$ cat config.mk
export PLATFORM = ihp-sg13g2
export DESIGN_NAME = fetch_unit
export DESIGN_NICKNAME = d
export VERILOG_FILES = /design/src/rtl/fetch_unit.sv
export SDC_FILE = /design/constraint.sdc
export NUM_CORES = 1
export LEC_CHECK = 0
export BUFFER_PORTS_ARGS = -buffer_cell sg13g2_buf_2
export CORE_ASPECT_RATIO = 0.9
export CORE_MARGIN = 17
export CORE_UTILIZATION = 60
export DETAILED_ROUTE_END_ITERATION = 16
export PLACE_DENSITY = 0.86
export SLEW_MARGIN = 10
export SYNTH_ARGS = -nofsm -noshare
export SYNTH_HDL_FRONTEND = slang
export SYNTH_SLANG_ARGS = --single-unit
$ cat constraint.sdc
create_clock -name clk -period 2.95 [get_ports clk]
set_clock_uncertainty 0.1 [all_clocks]
set_input_delay 0.59 -clock clk [delete_from_list [all_inputs] [get_ports clk]]
set_output_delay 0.59 -clock clk [all_outputs]
set_load 0.05 [all_outputs]
$ cat src/rtl/fetch_unit.sv
// Instruction fetch stage: PC, req/gnt/rvalid memory reads, 2-entry buffer towards decode.
// Optional FETCH_ALIGN_CHECK_EN: misaligned redirect targets stall fetch and raise fetch_misaligned.
module fetch_unit #(
  parameter logic [31:0] RESET_PC = 32'h0000_0000
) (
  input  logic        clk,
  input  logic        reset,
  output logic        imem_req,
  output logic [31:0] imem_addr,
  input  logic        imem_gnt,
  input  logic        imem_rvalid,
  input  logic [31:0] imem_rdata,
  input  logic        redirect,
  input  logic [31:0] redirect_pc,
  output logic        instr_valid,
  output logic [31:0] instr,
  output logic [31:0] instr_pc,
  output logic [31:0] instr_pc_plus4,
  input  logic        instr_ready
`ifdef FETCH_ALIGN_CHECK_EN
  ,
  output logic        fetch_misaligned
`endif
);

  logic [31:0] fetchPc;
  logic [31:0] bufInstr [2];
  logic [31:0] bufPc [2];
  logic        bufWrPtr;
  logic        bufRdPtr;
  logic [1:0]  bufCount;
  logic [31:0] pcQueue [2];
  logic        pcqWrPtr;
  logic        pcqRdPtr;
  logic [1:0]  inflight;
  logic [1:0]  dropCnt;

  logic        issueAccept;
  logic        bufWrite;
  logic        dropResp;
  logic        popFire;
  logic [2:0]  creditUsed;
  logic [1:0]  dropSum;
  logic [1:0]  dropOnRedirect;
  logic        fetchStall;
  logic [31:0] targetPc;

`ifdef FETCH_ALIGN_CHECK_EN
  logic misalignedReg;

  always_ff @(posedge clk) begin
    if (reset) begin
      misalignedReg <= 1'b0;
    end else if (redirect) begin
      misalignedReg <= |redirect_pc[1:0];
    end
  end

  assign fetch_misaligned = misalignedReg;
  assign fetchStall       = misalignedReg;
  assign targetPc         = redirect_pc;
`else
  assign fetchStall = 1'b0;
  assign targetPc   = redirect_pc & ~32'h0000_0003;
`endif

  assign popFire  = instr_valid && instr_ready;
  assign dropResp = imem_rvalid && (dropCnt != 2'd0);
  // A response with nothing outstanding is a protocol error and is simply ignored.
  assign bufWrite = imem_rvalid && (dropCnt == 2'd0) && (inflight != 2'd0)
                    && !redirect && !reset;

  // The entry leaving the buffer this cycle frees its credit immediately, which is
  // what sustains one instruction per cycle with a single-cycle memory.
  assign creditUsed = 3'(inflight) + 3'(dropCnt) + 3'(bufCount) - 3'(popFire);

  assign imem_req    = !reset && !redirect && !fetchStall && (creditUsed < 3'd2);
  assign imem_addr   = fetchPc;
  assign issueAccept = imem_req && imem_gnt;

  // Everything still outstanding becomes stale; a response landing now is discarded too.
  assign dropSum        = dropCnt + inflight;
  assign dropOnRedirect = (imem_rvalid && (dropSum != 2'd0)) ? dropSum - 2'd1 : dropSum;

  always_ff @(posedge clk) begin
    if (reset) begin
      fetchPc  <= RESET_PC;
      bufWrPtr <= 1'b0;
      bufRdPtr <= 1'b0;
      bufCount <= 2'd0;
      pcqWrPtr <= 1'b0;
      pcqRdPtr <= 1'b0;
      inflight <= 2'd0;
      dropCnt  <= 2'd0;
    end else if (redirect) begin
      fetchPc  <= targetPc;
      bufWrPtr <= 1'b0;
      bufRdPtr <= 1'b0;
      bufCount <= 2'd0;
      pcqWrPtr <= 1'b0;
      pcqRdPtr <= 1'b0;
      inflight <= 2'd0;
      dropCnt  <= dropOnRedirect;
    end else begin
      if (issueAccept) begin
        fetchPc  <= fetchPc + 32'd4;
        pcqWrPtr <= ~pcqWrPtr;
      end
      if (dropResp) begin
        dropCnt <= dropCnt - 2'd1;
      end
      if (bufWrite) begin
        bufWrPtr <= ~bufWrPtr;
        pcqRdPtr <= ~pcqRdPtr;
      end
      if (popFire) begin
        bufRdPtr <= ~bufRdPtr;
      end
      bufCount <= bufCount + 2'(bufWrite) - 2'(popFire);
      inflight <= inflight + 2'(issueAccept) - 2'(bufWrite);
    end
  end

  for (genvar gi = 0; gi < 2; gi++) begin : gEntry
    always_ff @(posedge clk) begin
      if (issueAccept && (pcqWrPtr == 1'(gi))) begin
        pcQueue[gi] <= fetchPc;
      end
      if (bufWrite && (bufWrPtr == 1'(gi))) begin
        bufInstr[gi] <= imem_rdata;
        bufPc[gi]    <= pcQueue[pcqRdPtr];
      end
    end
  end

  assign instr_valid    = (bufCount != 2'd0);
  assign instr          = instr_valid ? bufInstr[bufRdPtr] : 32'h0000_0013;
  assign instr_pc       = instr_valid ? bufPc[bufRdPtr] : 32'h0000_0000;
  assign instr_pc_plus4 = instr_pc + 32'd4;

endmodule

==> results.txt, run 1 <==
Worst path slowest cell - dfrbpq_2
syn_area_per_cell - 17.7 um2
CTS tree - done
hpwl dp - 33100 um
initial antenna violation count - 0
Flop pwr share - 58.8%
well-tap cell count - 0
layout cell share with drive strength beyond 1 - 15.5%
Worst setup EP type - primary output
Simple-Gate Fraction of Synth Area - 16.3%
final wirelength - 42700 um
crit path DAT - 2.10 ns
final hold slack - 0.204 ns
CP dominant cell by count - buf_2
Clk Tree Root Cell - buf_8
flops & latches, synth - 226
input/output buffers - 191
final setup fails - 0
xor/xnor share of the synthesized area - 3.53%
Die ar. - 49700 um2
clock share of power - 34.4%
P_sw - 0.00132 W
area growth from synthesis to layout - 22.9%
layout net count - 1742
Post-Syn Instances - 1211
Iter 0 DRT Violations - 476
Tmin final - 2.79 ns
Detail Route Antenna Nets - 0
Clk Latency, worst-skew pair - 0.29 ns
critical path launch point type - flip-flop
Pre-antenna DRT Iters - 4
clock slew at reported path FFs - 0.02 ns
unique cell type count in the Yosys netlist - 38
largest family of logic cells by synthesized area - simple AND/OR/NAND/NOR gates
Combinational Power Share - 6.8%
DRC Markers - 0
Ys Warns - 1
Yosys top cell by area - dfrbpq_1
commonest non-fill, non-tap cell in the layout - tiehi
total gr overflow - 0
first-pass GRT wire length - 65500 um
internal cell power - 0.00663 W
worst path bufs/invs - 3
PD cells - 302 nW/um2
vias - 9416
Synth area leaders - dfrbpq_1, mux2_1, a21oi_1
synthesized area - 21400 um2
Initial Utilization - 62.0%
max-fanout violation count - 0
most frequent cells in the layout - tiehi, dfrbpq_1, buf_2
clk buf depth - 3
slew margin rel. - 81.0%
fin crit share - 94.7%
wire length per cell - 25.5 um
Critical Path Max Stage Delay - 0.24 ns
post-route design area - 26300 um2
die height - 213 um
Leakage - 691 nW
Core Box Area - 34600 um2
status - finished clean
die width - 233 um
Slew @ Worst Pin - 0.476 ns
CP delay by family, top - simple AND/OR/NAND/NOR gates
# diodes - 0
total chip power - 0.00795 W
CTS Buf Count - 38
Compound-Gate Fraction of Synth Area - 10.7%
final hold viol count - 0
# hold bufs at CTS - 0
I/O pin count - 200
share of the synthesized area in the top cell type - 51.7%
critical path, cell by cell - buf_2 > buf_2 > nand2_1 > a21oi_1 > and4_1 > and4_1 > and4_2 > nand2_2 > xnor2_1 > buf_2
required time worst endpoint - 2.26 ns
sw frac - 16.6%
HP Class - flip-flop to flip-flop
Max Clock Freq - 358 MHz
Clock Sinks - 226
Max-Cap Viols - 0
maximum vdd drop - 0.0121 V
RSZ-0062 raised after global routing - false
dpl cell area - 24600 um2
Max Slew Vio Count - 0
number of global-route vias before repair - 9518
All-Layer GR Usage - 11.2%
Rows - 46
mean number of vias per cell - 5.62
largest net degree at the start of global routing - 9
GPL Wtd Cong - 0.562
setup TNS - 0 ns
mux contribution to synthesized area - 11.8%
Seq/Total Area, Yosys - 51.7%
Worst Setup Path Type - flip-flop to primary output
CP max FO - 8
H-tree levels - 3
kinds of logic (layout without fill, tap and decap cells):
| logic type | Yosys count | count (layout) |
|---|---|---|
| other | 2 | 232 |
| AND/OR/NAND/NOR | 405 | 405 |
| XOR/XNOR | 52 | 52 |
| flip-flops | 226 | 226 |
| multiplexers | 139 | 139 |
| buffers and inverters | 144 | 377 |
| AO/OA/AOI/OAI | 243 | 243 |
registers in the layout (all words and copies together) (netlist names), named ones only:
| register | cells |
|---|---|
| bufInstr | 64 |
| bufPc | 60 |
| pcQueue | 60 |
| imem_addr | 30 |
| bufCount | 2 |
| dropCnt | 2 |
| inflight | 2 |
| bufRdPtr | 1 |
| bufWrPtr | 1 |
| pcqRdPtr | 1 |
| pcqWrPtr | 1 |
layout make-up:
| type | count | area (um2) |
|---|---|---|
| timing repair buffer | 306 | 2620 |
| fill | 1432 | 8240 |
| inverter | 29 | 160 |
| clock buffer | 42 | 1710 |
| tie | 232 | 1680 |
| multi-input combinational | 839 | 9070 |
| sequential | 226 | 11100 |
cells in the mapped netlist:
cell,n
o21ai_1,33
inv_1,28
or3_1,3
and2_1,10
nand2_1,97
tiehi,1
buf_2,28
nand2b_1,51
xor2_1,14
and4_2,1
nor3_1,16
nor4_2,2
tielo,1
nand2_2,2
nand3_1,32
buf_4,10
buf_1,71
buf_8,4
a21oi_2,4
nor2b_1,43
mux2_1,139
a22oi_1,13
dfrbpq_1,226
inv_2,1
nand2b_2,2
nand3b_1,6
a221oi_1,8
nand4_1,10
a21oi_1,183
a21o_1,2
nor2_1,107
xnor2_1,38
or4_1,7
and4_1,3
or2_1,4
nor4_1,2
buf_16,2
and3_1,7
per-layer routing:
metal	GRT usage (%)	wire (um)	share of wire [%]
Metal5	0	0	0
Metal4	0	1090	2.6
Metal3	17.8	19000	45
Metal2	28.0	22600	53
worst min-delay path: stages, from the launching register on:
cell and delay, ns:
dfrbpq_1 0.18, nor2_1 0.06, a21oi_1 0.03
stage by stage:
| step | utilization, % | instances | worst slack [ns] |
|---|---|---|---|
| final | 76.2 | 1674 | 0.155 |
| after global routing | 76.2 | 1674 | 0.00782 |
| after global placement | 71.1 | 1629 | 0.365 |
| after CTS | 76.1 | 1671 | 0.0504 |
| after floorplan | - | 1441 | 0.213 |
| after detailed placement | 71.1 | 1629 | 0.299 |
worst paths after layout:
path	startpoint	to	slack (ns)	cells after the start
worst max-delay path	flip-flop	instr_pc_plus4[31]	0.16	10
worst min-delay path	bufPc[1][7]	bufPc[1][7]	0.20	2
worst max register to register	inflight[0]	pcQueue[1][7]	0.52	9
worst min register to register	bufPc[1][7]	bufPc[1][7]	0.20	2
power by group through the flow:
stage / sequential, W / clock, W / combinational [W]
4_1_cts: 0.00468 / 0.00275 / 0.000533
3_5_place_dp: 0.00470 / 0 / 0.000523
6_report: 0.00468 / 0.00274 / 0.000540
3_3_place_gp: 0.00469 / 0 / 0.000500
5_1_grt: 0.00470 / 0.00286 / 0.000597
2_1_floorplan: 0.00468 / 0 / 0.000361
timing repair:
action | in CTS | in global routing
endpoints found under the setup margin | 1 | 6
pin swaps | 0 | 3
gates resized for setup | 1 | 3
setup buffers | 0 | 3
endpoints found under the hold margin | 0 | 0
No activity file was read; power rests on OpenSTA's default activity.
==> inputs of run 2 (changes only) <==
CORE_ASPECT_RATIO = 0.7   (was 0.9)
==> results.txt, run 2 (synthesized netlist as in run 1, its figures left out) <==
status - finished clean
number of fill cells - 1453 (+1.5%)
wire length per cell - 25.6 um (+0.21%)
initial antenna violation count - 0 (unchanged)
GPL Wtd Cong - 0.581 (+3.5%)
clock slew at reported path FFs - 0.02 ns (about the same)
layout cell share with drive strength beyond 1 - 15.2% (-0.31 points)
die width - 260 um (+11%)
DRC Markers - 0 (unchanged)
CTS Buf Count - 38 (unchanged)
Worst Setup Path Type - flip-flop to primary output
Clk Tree Root Cell - buf_8
mean number of vias per cell - 5.67 (+0.86%)
worst reg2reg path depth - 10 (+1)
Core Box Area - 34900 um2 (+0.97%)
Regs by FF count - bufInstr: 64 flops, bufPc: 60 flops, pcQueue: 60 flops
H-tree levels - 3 (unchanged)
fin crit share - 94.5% (-0.22 points)
max-fanout violation count - 0 (unchanged)
slew margin rel. - 85.4% (+4.4 points)
final wirelength - 43200 um (+1.0%)
area of the multi-input gates - 9060 um2 (about the same)
largest net degree at the start of global routing - 9 (unchanged)
Die ar. - 49900 um2 (+0.38%)
Max Slew Vio Count - 0 (unchanged)
Max-Cap Viols - 0 (unchanged)
Slew @ Worst Pin - 0.366 ns (-0.110 ns)
most frequent cells in the layout - tiehi, dfrbpq_1, buf_2
CTS tree - done
commonest non-fill, non-tap cell in the layout - tiehi
Critical Path End - instr_pc_plus4[31]
die height - 192 um (-9.9%)
Tmin final - 2.79 ns (-0.00662 ns)
largest register by flop count - bufInstr
crit path DAT - 2.10 ns (about the same)
reg2reg start - bufCount[1]
Clock Sinks - 226 (unchanged)
vias - 9576 (+1.7%)
# diodes - 0 (unchanged)
number of global-route vias before repair - 10000 (+5.3%)
Pre-antenna DRT Iters - 4 (unchanged)
Rows - 41 (-11%)
reg2reg end - pcQueue[1][14]
CP max FO - 8 (unchanged)
first-pass GRT wire length - 66900 um (+2.1%)
register area - 11100 um2 (unchanged)
Detail Route Antenna Nets - 0 (unchanged)
R2R setup slack - 0.72 ns (+0.20 ns)
PD cells - 302 nW/um2 (about the same)
maximum vdd drop - 0.00508 V (-58%)
Worst setup EP type - primary output
critical path launch point type - flip-flop
# hold bufs at CTS - 0 (unchanged)
layout net count - 1756 (+0.80%)
input/output buffers - 191 (unchanged)
final hold viol count - 0 (unchanged)
Leakage - 706 nW (+2.2%)
Largest register FFs - 64 (unchanged)
well-tap cell count - 0 (unchanged)
HP Class - flip-flop to flip-flop
All-Layer GR Usage - 11.2% (+0.050 points)
post-route design area - 26400 um2 (+0.26%)
area growth from synthesis to layout - 23.3%
Clk Latency, worst-skew pair - 0.29 ns (about the same)
clk buf depth - 3 (unchanged)
Max Clock Freq - 359 MHz (+0.24%)
Iter 0 DRT Violations - 474 (-0.42%)
Initial Utilization - 61.4% (-0.60 points)
total gr overflow - 0 (unchanged)
hpwl dp - 33800 um (+2.2%)
required time worst endpoint - 2.26 ns (about the same)
final setup fails - 0 (unchanged)
I/O pin count - 200 (unchanged)
total chip power - 0.00797 W (+0.17%)
dpl cell area - 24600 um2 (+0.16%)
[run 2: changes by cell type in the layout (fill, tap and decap cells not counted), sizes merged]
cell,previous run,this run
buf,348,362
[run 2: worst max-delay path: stages, from the launching register on]
cell,delay (ns)
dfrbpq_2,0.23
buf_2,0.13
buf_1,0.15
nand2_1,0.11
a221oi_1,0.19
and4_1,0.22
and4_1,0.23
and4_2,0.23
nand2_2,0.06
xnor2_1,0.10
buf_2,0.14
[run 2: through the flow]
step           std cells  hold WS (ns)  setup slack, ns  utilization (%)   TNS, ns
6_report            1688         0.203            0.162             75.6         0
4_1_cts             1684         0.203           0.0320             75.5         0
3_5_place_dp        1640         0.193            0.313             70.6         0
2_1_floorplan       1441         0.179            0.213                -         0
5_1_grt             1688         0.215         -0.00731             75.6  -0.00731
3_3_place_gp        1640         0.191            0.355             70.6         0
[run 2: final cells by class]
class	instances	share of cell area [%]
Tie cell	232	6.38
Timing Repair Buffer	320	10.2
Clock buffer	42	6.48
Sequential cell	226	42.0
Inverter	29	0.605
Multi-Input combinational cell	839	34.4
[run 2: worst min-delay path by stage]
stage                       startpoint           end  slack, ns  depth (start not counted)
after global placement    bufPc[0][27]  bufPc[0][27]       0.19                          2
after floorplan           bufPc[0][25]  bufPc[0][25]       0.18                          2
after detailed placement  bufPc[0][26]  bufPc[0][26]       0.19                          2
after CTS                 bufPc[0][26]  bufPc[0][26]       0.20                          2
final                     bufPc[0][26]  bufPc[0][26]       0.20                          2
after global routing      bufPc[0][31]  bufPc[0][31]       0.22                          2
[run 2: what timing repair did]
action	4_1_cts	5_1_grt
setup endpoints to repair	1	12
setup buffers	2	4
gates resized for setup	0	6
pin swaps	2	3
[run 2: metal layers]
metal | vias up | wire, um | GRT usage (%)
Metal1 | 4997 | - | -
Metal4 | 0 | 1070 | 0.0712
Metal5 | - | 0 | 0
Metal2 | 4368 | 22400 | 27.2
Metal3 | 211 | 19700 | 18.6
[run 2: where the power goes]
group,internal [W],switching (W),total [W]
combinational,0.000241,0.000303,0.000544
clock,0.00185,0.000900,0.00275
sequential,0.00454,0.000135,0.00468
total,0.00663,0.00134,0.00797
==> inputs of run 3 (changes only) <==
CELL_PAD_IN_SITES_DETAIL_PLACEMENT = 1   (was default)
CELL_PAD_IN_SITES_GLOBAL_PLACEMENT = 1   (was default)
CORE_UTILIZATION = 50   (was 60)
PLACE_DENSITY = default   (was 0.86)
PLACE_DENSITY_LB_ADDON = 0.1   (was default)
==> results.txt, run 3 (synthesized netlist as in run 1, its figures left out) <==
status - finished clean
Slew @ Worst Pin - 0.430 ns (+0.0640 ns)
Core Box Area - 42000 um2 (+20%)
placed insts - 1638 (-0.12%)
setup ws final - 0.177 ns (+0.0157 ns)
Max Clock Freq - 361 MHz (+0.57%)
CTS tree - done
RSZ-0062 raised after global routing - true
initial antenna violation count - 0 (unchanged)
final setup fails - 0 (unchanged)
clock slew at reported path FFs - 0.03 ns (about the same)
Worst setup EP type - primary output
HP Class - flip-flop to flip-flop
area growth from synthesis to layout - 23.4%
layout cell share with drive strength beyond 1 - 15.7% (+0.54 points)
Max-Cap Viols - 0 (unchanged)
CP max FO - 8 (unchanged)
Clock Sinks - 226 (unchanged)
Iter 0 DRT Violations - 353 (-26%)
Rows - 45 (+9.8%)
Clk Latency, worst-skew pair - 0.29 ns (about the same)
DRC Markers - 0 (unchanged)
maximum vdd drop - 0.00955 V (+88%)
largest net degree at the start of global routing - 9 (unchanged)
R2R setup slack - 0.63 ns (-0.09 ns)
number of global-route vias before repair - 10200 (+1.8%)
Die ar. - 58300 um2 (+17%)
Leakage - 948 nW (+34%)
total gr overflow - 0 (unchanged)
GPL Wtd Cong - 0.569 (-2.1%)
wire length per cell - 27.7 um (+8.2%)
Worst Setup Path Type - flip-flop to primary output
slew margin rel. - 82.8% (-2.6 points)
Initial Utilization - 51.0% (-10 points)
Largest register FFs - 64 (unchanged)
Detail Route Antenna Nets - 0 (unchanged)
GR Util Metal4 - 0% (-0.071 points)
most frequent cells in the layout - tiehi, dfrbpq_1, buf_2
hold endpoint - bufPc[0][7]
first-pass GRT wire length - 71900 um (+7.4%)
layer with the highest usage - Metal2
well-tap cell count - 0 (unchanged)
fin crit share - 94.0% (-0.53 points)
CTS Buf Count - 38 (unchanged)
reg2reg start - bufCount[1]
crit path DAT - 2.08 ns (-0.02 ns)
pre-CTS setup slack - 0.234 ns (-0.0796 ns)
mean number of vias per cell - 5.52 (-2.6%)
hpwl dp - 37100 um (+9.9%)
Clk Tree Root Cell - buf_8
grt Metal2 use - 25.5% (-1.7 points)
Pre-antenna DRT Iters - 4 (unchanged)
Max Slew Vio Count - 0 (unchanged)
vias - 9319 (-2.7%)
Tmin final - 2.77 ns (-0.0157 ns)
All-Layer GR Usage - 10.4% (-0.76 points)
required time worst endpoint - 2.26 ns (about the same)
wl on Metal2 - 24900 um (+11%)
worst reg2reg path depth - 9 (-1)
H-tree levels - 3 (unchanged)
min-delay src - bufPc[0][7]
input/output buffers - 191 (unchanged)
hold path cells - 2 (unchanged)
clk buf depth - 3 (unchanged)
largest register by flop count - bufInstr
layout net count - 1755 (-0.057%)
max-fanout violation count - 0 (unchanged)
I/O pin count - 200 (unchanged)
# diodes - 0 (unchanged)
non-filler cells, final - 1687 (-0.059%)
PD cells - 302 nW/um2 (+0.16%)
final hold viol count - 0 (unchanged)
Regs by FF count - bufInstr: 64 flops, bufPc: 60 flops, pcQueue: 60 flops
die height - 207 um (+7.9%)
routed wl Metal4 - 406 um (-62%)
reg2reg end - pcQueue[1][5]
global-route track usage on Metal3 - 17.2% (-1.3 points)
final wirelength - 46700 um (+8.2%)
critical path launch point type - flip-flop
die width - 281 um (+8.3%)
commonest non-fill, non-tap cell in the layout - tiehi
routed wl Metal3 - 21400 um (+8.4%)
## run 3: cell types whose count changed in the layout (fill, tap and decap cells not counted)
cell / change
buf_1: -7
buf_2: +5
a21oi_1: -2
a21oi_2: +2
buf_8: +1
nor2_1: -1
nor2_2: +1
## run 3: timing repair
| item | CTS | global route |
|---|---|---|
| endpoints found under the hold margin | 0 | 0 |
| endpoints found under the setup margin | 9 | 14 |
| gates resized for setup | 2 | 10 |
| pin swaps | 0 | 4 |
| hold buffers | 0 | 0 |
| setup buffers | 0 | 7 |
## run 3: worst max-delay path: stages (launching register included)
cell	delay [ns]
dfrbpq_2	0.25
buf_2	0.14
buf_2	0.13
nand3_1	0.10
a221oi_1	0.19
and4_1	0.21
and4_1	0.23
and4_2	0.23
nand2_2	0.06
xnor2_1	0.10
buf_2	0.15
## run 3: layout make-up
class,count,area [um2]
inverter,29,160
fill,2719,15500
sequential,226,11100
clock buffer,42,1710
tie,232,1680
multi-input combinational,839,9080
timing repair buffer,319,2710
## run 3: report_power, final
part / switching [W] / internal (W)
combinational: 0.000303 / 0.000241
sequential: 0.000133 / 0.00454
clock: 0.000924 / 0.00185
total: 0.00136 / 0.00663
## run 3: worst max-delay path by stage
stage,to,slack [ns],cells after the start
global placement,instr_pc_plus4[31],0.29,9
detailed placement,instr[29],0.23,10
CTS,instr_pc_plus4[31],0.003,9
finish,instr_pc_plus4[31],0.18,10
global route,instr[27],-0.0005,10
floorplan,instr_pc_plus4[31],0.21,11
## run 3: metal layers
layer	share of wire, %	vias up
Metal1	-	5001
Metal4	0.87	2
Metal3	46	75
Metal5	0.015	-
Metal2	53	4241
## run 3: metrics by stage
stage                     instance area (um2)   TNS [ns]  util, %  total power (W)  hold slack, ns
after global placement                  24600          0     58.7          0.00521           0.190
after detailed placement                24600          0     58.7          0.00524           0.194
final                                   26400          0     63.0          0.00799           0.205
after floorplan                         23100          0        -          0.00504           0.179
after CTS                               26300          0     62.8          0.00801           0.205
after global routing                    26400  -0.000490     63.0          0.00821           0.220
